<file path="src/rtl/simeck_enc_ctrl_if.sv">
// rtl/simeck_enc_ctrl_if.sv - command/datapath signal bundle for simeck_enc_ctrl
// Optional abort/aborted pins exist only when SIMECK_CTRL_ABORT_EN is defined.
interface simeck_enc_ctrl_if #(
   parameter int DATAW = 16,
   parameter int CW    = 6
);
   logic               start;
   logic [2*DATAW-1:0] plaintext;
   logic [4*DATAW-1:0] key_in;
   logic               ready;
   logic               busy;
   logic               done;
   logic [CW-1:0]      round_cnt;
   logic [DATAW-1:0]   enc_data;
   logic [DATAW-1:0]   enc_key;
   logic               enc_reset;
   logic               enc_dctr;
   logic               enc_kctr;
   logic               enc_lfsrset;
   logic               enc_shiftregReset;
   logic               enc_save;
`ifdef SIMECK_CTRL_ABORT_EN
   logic               abort;
   logic               aborted;

   modport master (
      output start, plaintext, key_in, abort,
      input  ready, busy, done, round_cnt, enc_data, enc_key, enc_reset,
             enc_dctr, enc_kctr, enc_lfsrset, enc_shiftregReset, enc_save, aborted
   );

   modport slave (
      input  start, plaintext, key_in, abort,
      output ready, busy, done, round_cnt, enc_data, enc_key, enc_reset,
             enc_dctr, enc_kctr, enc_lfsrset, enc_shiftregReset, enc_save, aborted
   );
`else
   modport master (
      output start, plaintext, key_in,
      input  ready, busy, done, round_cnt, enc_data, enc_key, enc_reset,
             enc_dctr, enc_kctr, enc_lfsrset, enc_shiftregReset, enc_save
   );

   modport slave (
      input  start, plaintext, key_in,
      output ready, busy, done, round_cnt, enc_data, enc_key, enc_reset,
             enc_dctr, enc_kctr, enc_lfsrset, enc_shiftregReset, enc_save
   );
`endif
endinterface

</file>
<file path="src/rtl/simeck_enc_ctrl.sv">
// rtl/simeck_enc_ctrl.sv - Simeck encryptor sequencer: load, seed, round, save, done
// Optional abort/FLUSH path is compiled in with SIMECK_CTRL_ABORT_EN.
module simeck_enc_ctrl #(
   parameter int DATAW  = 16,
   parameter int ROUNDS = 32,
   parameter int CW     = 6
) (
   input  logic             clk,
   input  logic             reset,
   simeck_enc_ctrl_if.slave bus
);

   typedef enum logic [3:0] {
      S_IDLE, S_INIT, S_LOAD_D, S_LOAD_K, S_SEED, S_ROUND, S_SAVE, S_DONE, S_FLUSH
   } state_t;

   state_t             state_q, state_d;
   logic [CW-1:0]      phase_q, phase_d;
   logic [CW-1:0]      round_q, round_d;
   logic [2*DATAW-1:0] pt_q, pt_d;
   logic [4*DATAW-1:0] key_q, key_d;
   logic [DATAW-1:0]   data_hold_q, data_hold_d;
   logic [DATAW-1:0]   key_hold_q, key_hold_d;
   logic               abort_req;

   logic [DATAW-1:0]   enc_data_c;
   logic [DATAW-1:0]   enc_key_c;

`ifdef SIMECK_CTRL_ABORT_EN
   assign abort_req = bus.abort && (state_q != S_IDLE) && (state_q != S_DONE)
                      && (state_q != S_FLUSH);
`else
   assign abort_req = 1'b0;
`endif

   always_ff @(posedge clk) begin
      if (reset) begin
         state_q     <= S_IDLE;
         phase_q     <= '0;
         round_q     <= '0;
         pt_q        <= '0;
         key_q       <= '0;
         data_hold_q <= '0;
         key_hold_q  <= '0;
      end else begin
         state_q     <= state_d;
         phase_q     <= phase_d;
         round_q     <= round_d;
         pt_q        <= pt_d;
         key_q       <= key_d;
         data_hold_q <= data_hold_d;
         key_hold_q  <= key_hold_d;
      end
   end

   always_comb begin
      state_d = state_q;
      unique case (state_q)
         S_IDLE:   if (bus.start) state_d = S_INIT;
         S_INIT:   state_d = S_LOAD_D;
         S_LOAD_D: if (phase_q == CW'(1)) state_d = S_LOAD_K;
         S_LOAD_K: if (phase_q == CW'(3)) state_d = S_SEED;
         S_SEED:   state_d = S_ROUND;
         S_ROUND:  if (phase_q == CW'(ROUNDS - 1)) state_d = S_SAVE;
         S_SAVE:   state_d = S_DONE;
         S_DONE:   state_d = S_IDLE;
         S_FLUSH:  state_d = S_IDLE;
         default:  state_d = S_IDLE;
      endcase
      if (abort_req) state_d = S_FLUSH;
   end

   // The single phase counter only runs inside the multi-cycle phases and restarts on every state change.
   always_comb begin
      phase_d = '0;
      if ((state_d == state_q) &&
          (state_q == S_LOAD_D || state_q == S_LOAD_K || state_q == S_ROUND))
         phase_d = phase_q + CW'(1);

      pt_d  = pt_q;
      key_d = key_q;
      if (state_q == S_IDLE && bus.start) begin
         pt_d  = bus.plaintext;
         key_d = bus.key_in;
      end

      round_d = round_q;
      if (state_d == S_INIT)
         round_d = '0;
      else if (state_q == S_ROUND)
         round_d = phase_q;

      enc_data_c = data_hold_q;
      if (state_q == S_LOAD_D)
         enc_data_c = phase_q[0] ? pt_q[DATAW-1:0] : pt_q[2*DATAW-1:DATAW];

      enc_key_c = key_hold_q;
      if (state_q == S_LOAD_K) begin
         unique case (phase_q[1:0])
            2'd0:    enc_key_c = key_q[4*DATAW-1:3*DATAW];
            2'd1:    enc_key_c = key_q[3*DATAW-1:2*DATAW];
            2'd2:    enc_key_c = key_q[2*DATAW-1:DATAW];
            default: enc_key_c = key_q[DATAW-1:0];
         endcase
      end

      data_hold_d = enc_data_c;
      key_hold_d  = enc_key_c;
   end

   always_comb begin
      bus.ready             = (state_q == S_IDLE);
      bus.busy              = (state_q != S_IDLE);
      bus.done              = (state_q == S_DONE);
      bus.round_cnt         = (state_q == S_ROUND) ? phase_q : round_q;
      bus.enc_data          = enc_data_c;
      bus.enc_key           = enc_key_c;
      bus.enc_reset         = (state_q == S_INIT) || (state_q == S_FLUSH);
      bus.enc_shiftregReset = (state_q == S_INIT) || (state_q == S_FLUSH);
      bus.enc_dctr          = (state_q == S_ROUND);
      bus.enc_kctr          = (state_q == S_ROUND);
      bus.enc_lfsrset       = (state_q == S_SEED);
      bus.enc_save          = (state_q == S_SAVE);
`ifdef SIMECK_CTRL_ABORT_EN
      bus.aborted           = (state_q == S_FLUSH);
`endif
   end

endmodule
</file>
<file path="src/flat_wrapper.sv">
// flat-port wrapper written by rule: the top's interface ports become plain ports
module simeck_enc_ctrl_flat 
#(
   parameter int DATAW  = 16,
   parameter int ROUNDS = 32,
   parameter int CW     = 6
)
  (clk, reset, bus_start, bus_plaintext, bus_key_in, bus_ready, bus_busy, bus_done, bus_round_cnt, bus_enc_data, bus_enc_key, bus_enc_reset, bus_enc_dctr, bus_enc_kctr, bus_enc_lfsrset, bus_enc_shiftregReset, bus_enc_save);
  simeck_enc_ctrl_if #(.DATAW(DATAW), .CW(CW)) bus_i ();
  input  logic clk;
  input  logic reset;
  input wire logic [$bits(bus_i.start)-1:0] bus_start;
  input wire logic [$bits(bus_i.plaintext)-1:0] bus_plaintext;
  input wire logic [$bits(bus_i.key_in)-1:0] bus_key_in;
  output wire logic [$bits(bus_i.ready)-1:0] bus_ready;
  output wire logic [$bits(bus_i.busy)-1:0] bus_busy;
  output wire logic [$bits(bus_i.done)-1:0] bus_done;
  output wire logic [$bits(bus_i.round_cnt)-1:0] bus_round_cnt;
  output wire logic [$bits(bus_i.enc_data)-1:0] bus_enc_data;
  output wire logic [$bits(bus_i.enc_key)-1:0] bus_enc_key;
  output wire logic [$bits(bus_i.enc_reset)-1:0] bus_enc_reset;
  output wire logic [$bits(bus_i.enc_dctr)-1:0] bus_enc_dctr;
  output wire logic [$bits(bus_i.enc_kctr)-1:0] bus_enc_kctr;
  output wire logic [$bits(bus_i.enc_lfsrset)-1:0] bus_enc_lfsrset;
  output wire logic [$bits(bus_i.enc_shiftregReset)-1:0] bus_enc_shiftregReset;
  output wire logic [$bits(bus_i.enc_save)-1:0] bus_enc_save;
  assign bus_i.start = bus_start;
  assign bus_i.plaintext = bus_plaintext;
  assign bus_i.key_in = bus_key_in;
  assign bus_ready = bus_i.ready;
  assign bus_busy = bus_i.busy;
  assign bus_done = bus_i.done;
  assign bus_round_cnt = bus_i.round_cnt;
  assign bus_enc_data = bus_i.enc_data;
  assign bus_enc_key = bus_i.enc_key;
  assign bus_enc_reset = bus_i.enc_reset;
  assign bus_enc_dctr = bus_i.enc_dctr;
  assign bus_enc_kctr = bus_i.enc_kctr;
  assign bus_enc_lfsrset = bus_i.enc_lfsrset;
  assign bus_enc_shiftregReset = bus_i.enc_shiftregReset;
  assign bus_enc_save = bus_i.enc_save;
  simeck_enc_ctrl #(.DATAW(DATAW), .ROUNDS(ROUNDS), .CW(CW)) u_core (.clk(clk), .reset(reset), .bus(bus_i));
endmodule
</file>
<file path="config.mk">
export PLATFORM = ihp-sg13g2
export DESIGN_NAME = simeck_enc_ctrl_flat
export DESIGN_NICKNAME = d
export VERILOG_FILES = /design/src/rtl/simeck_enc_ctrl_if.sv /design/src/rtl/simeck_enc_ctrl.sv /design/src/flat_wrapper.sv
export SDC_FILE = /design/constraint.sdc
export NUM_CORES = 1
export LEC_CHECK = 0
export BUFFER_PORTS_ARGS = -buffer_cell sg13g2_buf_1
export CAP_MARGIN = 20
export CORE_MARGIN = 20
export CORE_UTILIZATION = 45
export DETAILED_ROUTE_END_ITERATION = 16
export GPL_ROUTABILITY_DRIVEN = 1
export GPL_TIMING_DRIVEN = 0
export PLACE_DENSITY = 0.68
export SYNTH_ARGS = -nofsm -noshare
export SYNTH_HDL_FRONTEND = slang
export SYNTH_SLANG_ARGS = --single-unit
</file>
<file path="constraint.sdc">
create_clock -name clk -period 2.1 [get_ports clk]
set_clock_uncertainty 0.15 [all_clocks]
set_input_delay 0 -clock clk [delete_from_list [all_inputs] [get_ports clk]]
set_output_delay 0 -clock clk [all_outputs]
set_load 0.02 [all_outputs]
</file>
# Word-level counts from Yosys, hierarchy flattened
# Index checks and enable logic that the tools add are counted.
[word_totals] elab_cells=44 out_inout_bits=47 regBits=144
[op_classes] mux=10 n_eq_ne=15 n_bitwise=1 n_reduce_logical=10 n_addsub=1
[ops] operator="$mux 16" count=3
[ops] operator="$pmux 16 s3" count=1
[ops] operator="$pmux 4 s7" count=1
[ops] operator="$eq 4x3->1 const B" count=4
[ops] operator="$mux 4" count=4
[ops] operator="$eq 4x1->1 const B" count=2
[ops] operator="$eq 4x2->1 const B" count=2
[ops] operator="$add 6x1->6 const B" count=1
[ops] operator="$eq 6x1->1 const B" count=1
[ops] operator="$eq 6x2->1 const B" count=1
[ops] operator="$eq 6x5->1 const B" count=1
[ops] operator="$mux 6" count=1
[ops] operator="$eq 4x4->1" count=1
[ops] operator="$eq 4x4->1 const B" count=1
[ops] operator="$logic_not 4->1" count=1
[ops] operator="$reduce_bool 4->1" count=1
[ops] operator="$reduce_or 2->1" count=2
[ops] operator="$logic_or 1x1->1" count=3
[ops] operator="$eq 2x1->1 const B" count=1
[ops] operator="$eq 2x2->1 const B" count=1
[ops] operator="$logic_and 1x1->1" count=2
[ops] operator="$logic_not 2->1" count=1
[ops] operator="$not 1->1" count=1

# Longest topological paths before layout
# Gate-level depths: netlist of run 1.
[logic_depth] depth_word=7 depth_mapped=8

# Worst setup path before layout of run 1
# No wires, ideal clock.
[synth_timing] path_type="register to register" startpoint="register u_core.state_q[2]" endpoint="register u_core.key_q[38]" path_stages_with_launch=9 setup_ps=128 n_path_buf=4 synth_period_minus_slack_ps=1270 slack_ps=830 arrival_time_ps=992 path_cell_list="dfrbpq_1 > buf_16 > nor3_2 > and2_1 > buf_8 > buf_16 > buf_16 > nand2_2 > a21oi_2"
[synth_between] elab_chain_len=2
[synth_lines] item="start, declared" line="simeck_enc_ctrl.sv:17" rtl="state_t state_q, state_d;"
[synth_lines] item="start signal, assigned" line="simeck_enc_ctrl.sv:46" rtl="state_q <= state_d;"
[synth_lines] item="$logic_not 4->1"
[synth_lines] item="via bus_ready" line="flat_wrapper.sv:15" rtl="output wire logic [$bits(bus_i.ready)-1:0] bus_ready;"
[synth_lines] item="$logic_and 1x1->1" line="simeck_enc_ctrl.sv:82" rtl="if (state_q == S_IDLE && bus.start) begin"
[synth_lines] item="end signal, assigned" line="simeck_enc_ctrl.sv:50" rtl="key_q <= key_d;"
[synth_lines] item="end, declared" line="simeck_enc_ctrl.sv:21" rtl="logic [4*DATAW-1:0] key_q, key_d;"
# The timed path passes the listed nets, and every way through them passes these cells.
# A chain may end at the register's enable or synchronous reset.

# Worst setup path in the final report of run 1
[layout_timing] startpoint="register u_core.state_q[2]" endpoint="register u_core.key_q[51]"
[layout_between] elab_chain_len=2
[layout_lines] item="$logic_not 4->1" line="simeck_enc_ctrl.sv:82"
[layout_lines] item="$logic_and 1x1->1" line="simeck_enc_ctrl.sv:82"
# Every way passes these cells.

==> flow_summary.ini, run 1 <==
[drt]
via_per_inst = 5.04
wl_metal4_um = 751
wl_metal3_mm = 12.7
drtIter0Drc = 265
ant_nets = 0
routedLengthmetal2_mm = 17.0
drt_wl_total_mm = 30.4
drc = 0
drt_pre_antenna_iters = 4
routedWlPerCell_um = 25.7
vias = 5959

[global_route]
grt_max_degree = 17
grt_pass1_vias = 6375
antenna_found_initial = 0
overflow = 0
grt_pass1_wl_mm = 45.7
track_usage_pct = 9.21

[critical_path]
worstPathMaxFanout = 8
arrival_ns = 2.06
reg2reg_depth = 11
cp.required_ns = 2.19
crit_type = register to register
critPathCaptureType = register
crit_path_start_kind = register

[timing]
fin_setup_tns_ns = 0
finalHoldViolCount = 0
worstMarginPinSlew_ns = 0.371
max_freq_ghz = 0.507
setup_violations = 0
min_period_over_period_pct = 93.8
holdWs_ns = 0.0202
drv_fanout = 1
slew_viol_final = 0
fin_crit_ns = 1.97
slew_headroom_pct = 85.2
rsz0062_at_grt = false

[floorplanning]
dieArea_um2 = 44100
die_w_um = 210
initial_core_util_pct = 46.1
pin_count = 146
num_tap_cells = 0
coreArea_um2 = 28200
rows = 44
fp.dieH_um = 210

[pwr]
fin_total_pwr_mw = 8.00
switching_share_pct = 17.6
power.internal_mw = 6.59
p_leak_nw = 731
seqPwrFrac_pct = 49.1
power_density_nw_per_um2 = 417
power.switching_mw = 1.40
combPwrFrac_pct = 10.0
clock_power_share_pct = 40.9
peakVddDrop_mv = 8.83

[cts]
cts_inserted_buffers = 49
cts_sinks = 143
clock_latency_ns = 0.37
root_buffer = buf_8
clkTransAtPathRegs_ns = 0.03
clk_path_buf_depth = 3
htree_levels = 5
cts_tree = done

[cells_and_area]
final_nets = 1268
final_layout_size_suffix_gt1_share_pct = 13.5
design_area_um2 = 19200
areaGrowthSynthToFinish_pct = 47.3
n_antenna_cell = 0

[yosys]
synthCells = 654
ys_ff_latch = 143
yosysSeqAreaShare_pct = 53.9
yosys_warnings = 1
ys.flop_type = dfrbpq_1
synth_area_per_cell_um2 = 19.9
synth_top_cells_by_area = dfrbpq_1 (54%), nand2_1 (9.4%), mux2_1 (7.4%)
synth.distinct_cells = 34
syn_area_um2 = 13000
synth.largest_area_cell = dfrbpq_1
yosys.area.top_type_share_pct = 53.9

[placed_design]
hpwlAfterDp_mm = 22.3
place.port_buffers = 144
gp_congestion = 0.563
placed_area_um2 = 15400

[min_path]
hold_depth = 4
hold_path.class = primary input to register

[run]
drv_cap = 0

[run_status]
violations = fanout limit
status = finished, violations left
[timing repair]
item | in CTS | in global routing
setup endpoints to repair | 24 | 23
setup buffers | 0 | 0
gates cloned | 0 | 0
resized for setup | 3 | 4
hold buffers | 131 | 0
endpoints found under the hold margin | 98 | 0
[flip-flops by register name, indices dropped and copies added, names as in the netlist]
signal	flops
u_core.data_hold_q	16
u_core.key_hold_q	16
u_core.key_q	64
u_core.phase_q	6
u_core.pt_q	32
u_core.round_q	6
u_core.state_q	3
[logic make-up after synthesis]
kind of cell	synth area share [%]
buffers and inverters	7.67
AND/OR/NAND/NOR	17.2
flip-flops	53.9
XOR/XNOR	0.446
other	0.0558
multiplexers	12.1
AO/OA/AOI/OAI	8.69
[cell usage after synthesis (6+ instances only)]
master and count:
nand2_1 169, dfrbpq_1 143, a21oi_1 70, mux2_1 53
and2_1 43, a21oi_2 31, nand2_2 30, buf_1 17
buf_8 16, mux4_1 16, buf_2 11, inv_1 7
buf_16 6, buf_4 6, nor2_1 6
[routing by layer]
layer	track usage, %	vias to the layer above	part of all wire, %
Metal3	13.8	101	42
Metal5	0	-	0
Metal1	-	3225	-
Metal4	0.100	0	2.5
Metal2	24.1	2633	56
[critical path, stage by stage, from the launching register on]
cell and delay [ns]:
dfrbpq_1 0.20, buf_16 0.08, buf_1 0.13, nor3_2 0.20, and2_1 0.15, buf_8 0.11, buf_16 0.08, buf_2 0.20
buf_16 0.13, buf_1 0.23, nand2_2 0.10, a21oi_2 0.06
[cell type report]
cell class	count	area [µm²]
Inverter	7	38.1
Fill cell	1282	9020
Clock buffer	49	1500
Buffer	56	960
Clock inverter	15	81.6
Sequential cell	143	7010
Multi-Input combinational cell	447	5000
Timing Repair Buffer	322	3540
Tie cell	143	1040
[power by group through the flow]
stage,Sequential (mW),Combinational [mW],Clock (mW)
detailed placement,3.95,0.629,0
global placement,3.95,0.586,0
finish,3.92,0.803,3.27
CTS,3.92,0.792,3.29
global route,3.93,0.870,3.44
floorplan,3.93,0.446,0
[stage by stage]
step	setup slack, ns	util (%)	cells
after floorplan	0.830	-	796
after global placement	0.794	53.5	940
after detailed placement	-0.0363	54.7	986
after CTS	0.0146	67.9	1181
after global routing	0.0153	68.0	1182
final	0.129	68.0	1182
[final timing paths]
path	start	to	slack, ns
worst max-delay path	u_core.state_q[2]$_SDFF_PP0_	u_core.key_q[51]$_SDFFE_PP0P_	0.13
worst max register to register	u_core.state_q[2]$_SDFF_PP0_	u_core.key_q[51]$_SDFFE_PP0P_	0.13
worst min register to register	u_core.key_q[15]$_SDFFE_PP0P_	u_core.key_q[15]$_SDFFE_PP0P_	0.14
worst min-delay path	bus_key_in[46]	u_core.key_q[46]$_SDFFE_PP0P_	0.02
[cells in the final DEF (no fill, tap or decap), types with 3 or more instances in the layout]
| cell type | netlist | final |
|---|---|---|
| mux2_1 | 53 | 53 |
| buf_4 | 6 | 7 |
| tiehi | 1 | 143 |
| nand2_2 | 30 | 30 |
| a21oi_2 | 31 | 31 |
| nor2b_1 | 3 | 3 |
| nand2_1 | 169 | 169 |
| inv_1 | 7 | 22 |
| dlygate4sd3_1 | 0 | 131 |
| nor2_1 | 6 | 6 |
| buf_8 | 16 | 49 |
| buf_1 | 17 | 202 |
| and2_1 | 43 | 43 |
| buf_2 | 11 | 16 |
| buf_16 | 6 | 22 |
| nand3b_1 | 3 | 3 |
| dfrbpq_1 | 143 | 143 |
| a21oi_1 | 70 | 70 |
| mux4_1 | 16 | 16 |
Power figures use the tool's default switching activity.
==> run 2, diff against run 1 <==
Settings changed: CORE_UTILIZATION 45 to 46, PLACE_DENSITY 0.68 to default, PLACE_DENSITY_LB_ADDON from default to 0.2, RECOVER_POWER from default to 100.
==> run 2 against run 1 <==
  * The flow still finishes with violations (fanout limit)
  * Die area shrank 1.8%
  * Via count grew 1.9%
  * Routed wire length grew 2.7%
  * First-iteration DRC count shrank 3.0%
  * Largest cell class unchanged
==> flow_summary.ini, run 2 (synthesis results as in run 1) <==
[cells_and_area]
top_register = u_core.key_q
layout_commonest_cell = buf_1
nFillCells = 1209
final_nets = 1277
stdcell_count = 1191
final_layout_size_suffix_gt1_share_pct = 11.3
top_regs = u_core.key_q x64, u_core.pt_q x32
n_antenna_cell = 0
largest_reg_flops = 64
mostFrequentLayoutCells = buf_1 (216), nand2_1 (173), dfrbpq_1 (143), tiehi (143), dlygate4sd3_1 (138)
areaGrowthSynthToFinish_pct = 46.3

[critical_path]
crit_type = register to register
cp_cell_sequence = buf_16 -> buf_2 -> nor3_2 -> and2_1 -> buf_8 -> buf_8 -> nand2_1 -> dlygate4sd3_1 -> a21oi_2 -> dlygate4sd3_1
crit_path_start_kind = register
critical_path_buf_inv_count = 6
path_delay_family = buffers and inverters
arrival_ns = 2.11
critPathCaptureType = register
slowest_delay_ns = 0.41
cp.required_ns = 2.20
worstPathMaxFanout = 8
cp_slowest_cell = dlygate4sd3_1

[timing]
slew_headroom_pct = 85.8
fin_crit_ns = 2.00
min_period_over_period_pct = 95.5
worst_slack_ns = 0.0951
rsz0062_at_grt = false
slew_viol_final = 0
setup_violations = 0
max_freq_ghz = 0.499
worstMarginPinSlew_ns = 0.357
drv_fanout = 1
finalHoldViolCount = 0
holdWs_ns = 0.0167

[drt]
routedLengthmetal2_mm = 17.4
wl_metal4_um = 781
routedWlPerCell_um = 26.2
ant_nets = 0
drc = 0
vias = 6074
drt_wl_total_mm = 31.2
drtIter0Drc = 257
via_per_inst = 5.10
wl_metal3_mm = 13.1
drt_pre_antenna_iters = 4

[pwr]
power_density_nw_per_um2 = 419
fin_total_pwr_mw = 7.97
p_leak_nw = 674
peakVddDrop_mv = 7.94

[global_route]
antenna_found_initial = 0
track_usage_pct = 9.76
grt_max_degree = 17
grt_pass1_vias = 6425
overflow = 0
grt_pass1_wl_mm = 46.5

[floorplanning]
num_tap_cells = 0
dieArea_um2 = 43300
initial_core_util_pct = 47.8
fp.dieH_um = 208
die_w_um = 208
coreArea_um2 = 27200
rows = 43
pin_count = 146

[placed_design]
place_inst = 987
gp_congestion = 0.535
dp_slack_ns = -0.139
hpwlAfterDp_mm = 22.4
place.port_buffers = 144

[min_path]
hold_path.class = primary input to register

[run_status]
status = finished, violations left
violations = fanout limit

[cts]
htree_levels = 5
cts_sinks = 143
cts_tree = done
clk_path_buf_depth = 3
root_buffer = buf_8
cts_inserted_buffers = 49
clkTransAtPathRegs_ns = 0.03
clock_latency_ns = 0.38

[run]
drv_cap = 0
-- run 2: cell types whose count changed in the layout (fill, tap and decap cells not counted), moves of 2 or more --
cell,before,now
buf_1,202,216
buf_8,49,40
dlygate4sd3_1,131,138
a21oi_1,70,74
a21oi_2,31,27
nand2_1,169,173
nand2_2,30,26
buf_4,7,4
buf_16,22,20
dlygate4sd2_1,0,2
-- run 2: path summary, 6_finish.rpt --
check	startpoint	endpoint	slack (ns)	depth (start not counted)
max	u_core.state_q[1]$_SDFF_PP0_	u_core.pt_q[10]$_SDFFE_PP0P_	0.1	10
min	bus_key_in[31]	u_core.key_q[31]$_SDFFE_PP0P_	0.02	4
max reg2reg	u_core.state_q[1]$_SDFF_PP0_	u_core.pt_q[10]$_SDFFE_PP0P_	0.1	10
min reg2reg	u_core.key_q[15]$_SDFFE_PP0P_	u_core.key_q[15]$_SDFFE_PP0P_	0.15	2
-- run 2: area by class of cell --
cell class,count,area (µm²),area share (%)
Buffer,56,731,3.84
Inverter,7,38.1,0.200
Timing Repair Buffer,331,3670,19.3
Clock buffer,49,1500,7.91
Clock inverter,15,81.6,0.429
Multi-Input combinational cell,447,4950,26.0
Sequential cell,143,7010,36.8
Tie cell,143,1040,5.46
-- run 2: through the flow --
step	utilization, %	setup TNS (ns)	cell area (µm²)
2_1_floorplan	-	0	14000
3_3_place_gp	55.4	0	15100
3_5_place_dp	56.6	-2.28	15400
4_1_cts	70.5	0	19200
5_1_grt	69.9	0	19000
6_report	69.9	0	19000
-- run 2: tightest hold or removal path: stages --
cell           delay (ns)
dlygate4sd3_1        0.35
buf_1                0.08
nand2_2              0.03
a21oi_2              0.04
-- run 2: timing repair --
item,4_1_cts,5_1_grt
hold buffers,134,5
resized for setup,3,6
endpoints found under the hold margin,111,5
pin swaps,0,2
setup endpoints to repair,31,26
setup buffers,0,1
-- run 2: layer usage --
metal / part of all wire, % / vias up / track usage, %
Metal5: 0 / - / 0
Metal4: 2.5 / 0 / 0.0725
Metal3: 42 / 106 / 14.7
Metal2: 56 / 2729 / 25.5
Metal1: - / 3239 / -
-- run 2: report_power, final --
| group | switching (mW) | internal (mW) |
|---|---|---|
| registers | 0.0511 | 3.87 |
| clock network | 1.00 | 2.28 |
| logic | 0.359 | 0.404 |
| total | 1.41 | 6.55 |
==> run 3, diff against run 2 <==
Settings changed: CORE_MARGIN 20 to 30.
==> run 3 against run 2 <==
  * The flow still finishes with violations (fanout limit)
  * Worst setup slack lost 0.017 ns
  * Hold slack gained 0.0088 ns
  * Global-route usage shrank 1.4 points
  * Sequential power is essentially flat
  * Register-to-register slack lost 0.02 ns
==> flow_summary.ini, run 3 (synthesis results as in run 1) <==
[run_status]
status = finished, violations left
violations = fanout limit

[critical_path]
arrival_ns = 2.12
reg2reg_depth = 10
cpMostUsedCell = dlygate4sd3_1
slowest_delay_ns = 0.38
cp_cell_sequence = buf_16 -> buf_2 -> nor3_2 -> and2_1 -> buf_8 -> buf_1 -> nand2_1 -> dlygate4sd3_1 -> a21oi_1 -> dlygate4sd3_1
worstPathMaxFanout = 8
rrSetupSlack_ns = 0.08
crit_path_start_kind = register
rr_endpoint = u_core.pt_q[21]$_SDFFE_PP0P_
cp.required_ns = 2.20
crit_type = register to register
timing.rr.start = u_core.state_q[1]$_SDFF_PP0_
critPathCaptureType = register
cp_slowest_cell = dlygate4sd3_1

[timing]
max_freq_ghz = 0.495
drv_fanout = 1
min_period_over_period_pct = 96.3
setup_violations = 0
finalHoldViolCount = 0
fin_crit_ns = 2.02
rsz0062_at_grt = false
worstMarginPinSlew_ns = 0.387
holdWs_ns = 0.0254
slew_headroom_pct = 84.6
worst_slack_ns = 0.0785
slew_viol_final = 0

[placed_design]
place.port_buffers = 144
gp_congestion = 0.531
hpwlAfterDp_mm = 24.0
dp_slack_ns = -0.153
place_inst = 987

[cts]
clk_path_buf_depth = 3
cts_tree = done
root_buffer = buf_8
clock_latency_ns = 0.37
clkTransAtPathRegs_ns = 0.02
cts_inserted_buffers = 49
htree_levels = 5
cts_sinks = 143

[drt]
drtIter0Drc = 222
wl_metal4_mm = 1.33
ant_nets = 0
wl_metal3_mm = 13.1
routedWlPerCell_um = 27.2
drt_pre_antenna_iters = 4
drt_wl_total_mm = 32.3
vias = 6146
drc = 0
via_per_inst = 5.16
highest_layer = Metal4
routedLengthmetal2_mm = 17.9

[cells_and_area]
n_antenna_cell = 0
layout_commonest_cell = buf_1
final_util_pct = 68.1
seqCellArea_um2 = 7010
top_regs = u_core.key_q x64, u_core.pt_q x32
final_layout_size_suffix_gt1_share_pct = 10.5
largest_reg_flops = 64
areaGrowthSynthToFinish_pct = 45.9
final_nets = 1276
nFillCells = 1295
stdcell_count = 1190
top_register = u_core.key_q
multi_input_area_um2 = 4930
mostFrequentLayoutCells = buf_1 (223), nand2_1 (175), dfrbpq_1 (143), tiehi (143), dlygate4sd3_1 (136)

[global_route]
overflow = 0
track_usage_pct = 8.37
antenna_found_initial = 0
grt_max_degree = 17
grt_pass1_vias = 6510
grt_pass1_wl_mm = 48.0

[floorplanning]
num_tap_cells = 0
pin_count = 146
coreArea_um2 = 27900
fp.dieH_um = 228
rows = 44
initial_core_util_pct = 46.7
dieArea_um2 = 52100
die_w_um = 228

[pwr]
power_density_nw_per_um2 = 419
p_leak_nw = 711
peakVddDrop_mv = 10.5
switching_share_pct = 17.4
power.internal_mw = 6.56
combPwrFrac_pct = 9.7
clock_power_share_pct = 40.9
power.switching_mw = 1.38
seqPwrFrac_pct = 49.4

[min_path]
hold_path.class = primary input to register
hold_depth = 4
whs_endpoint = u_core.key_q[51]$_SDFFE_PP0P_
min-delay-start = bus_key_in[51]

[run]
drv_cap = 0
==> run 3: cell types whose count changed in the layout (fill, tap and decap cells not counted), sizes merged <==
| cell | change |
|---|---|
| buf | +3 |
| dlygate4sd1 | -1 |
| dlygate4sd2 | -1 |
| dlygate4sd3 | -2 |
==> run 3: power by group through the flow <==
stage / Sequential, mW / Combinational [mW] / Clock [mW]
5_1_grt: 3.93 / 0.840 / 3.40
3_5_place_dp: 3.95 / 0.634 / 0
6_report: 3.92 / 0.771 / 3.25
2_1_floorplan: 3.93 / 0.446 / 0
4_1_cts: 3.92 / 0.806 / 3.28
3_3_place_gp: 3.95 / 0.589 / 0
==> run 3: worst max-delay path: cells and delay by family, from the launching register on <==
kind	cells	cell delay (ns)
simple gates	3	0.33
buf+inv	6	1.15
flops	1	0.20
compound gates	1	0.07
==> run 3: cell type report <==
class / count / share of cell area, %
plain buffers: 56 / 3.86
clock buffers: 49 / 7.93
clock inverters: 15 / 0.430
inverters: 7 / 0.201
multi-input cells: 447 / 26.0
flip-flops and latches: 143 / 36.9
tie cells: 143 / 5.47
repair buffers: 330 / 19.2
==> run 3: timing repair <==
action,4_1_cts,5_1_grt
hold buffers,136,0
setup endpoints to repair,31,33
pin swaps,0,1
resized for setup,3,6
gates cloned,0,0
endpoints found under the hold margin,98,0
setup buffers,0,3
==> run 3: how the worst max path moves through the flow <==
stage,cells past startpoint,slack [ns],end,startpoint
5_1_grt,10,0.01,u_core.pt_q[21]$_SDFFE_PP0P_,u_core.state_q[1]$_SDFF_PP0_
6_report,10,0.08,u_core.pt_q[21]$_SDFFE_PP0P_,u_core.state_q[1]$_SDFF_PP0_
3_3_place_gp,8,0.78,u_core.key_q[28]$_SDFFE_PP0P_,u_core.state_q[2]$_SDFF_PP0_
3_5_place_dp,11,-0.15,u_core.key_q[34]$_SDFFE_PP0P_,u_core.state_q[2]$_SDFF_PP0_
2_1_floorplan,8,0.83,u_core.key_q[38]$_SDFFE_PP0P_,u_core.state_q[2]$_SDFF_PP0_
4_1_cts,11,0.01,u_core.key_q[34]$_SDFFE_PP0P_,u_core.state_q[2]$_SDFF_PP0_
==> run 3: metal layers <==
metal | track usage, % | vias to the layer above
Metal3 | 12.4 | 137
Metal2 | 21.7 | 2772
Metal4 | 0.506 | 0
Metal1 | - | 3237
Metal5 | 0 | -
==> run 3: per-stage QoR <==
stage	instance area, µm²	TNS [ns]	total power, mW
floorplan	14000	0	4.38
global placement	15100	0	4.54
detailed placement	15400	-1.86	4.59
CTS	19200	0	8.01
global route	19000	0	8.18
finish	19000	0	7.95
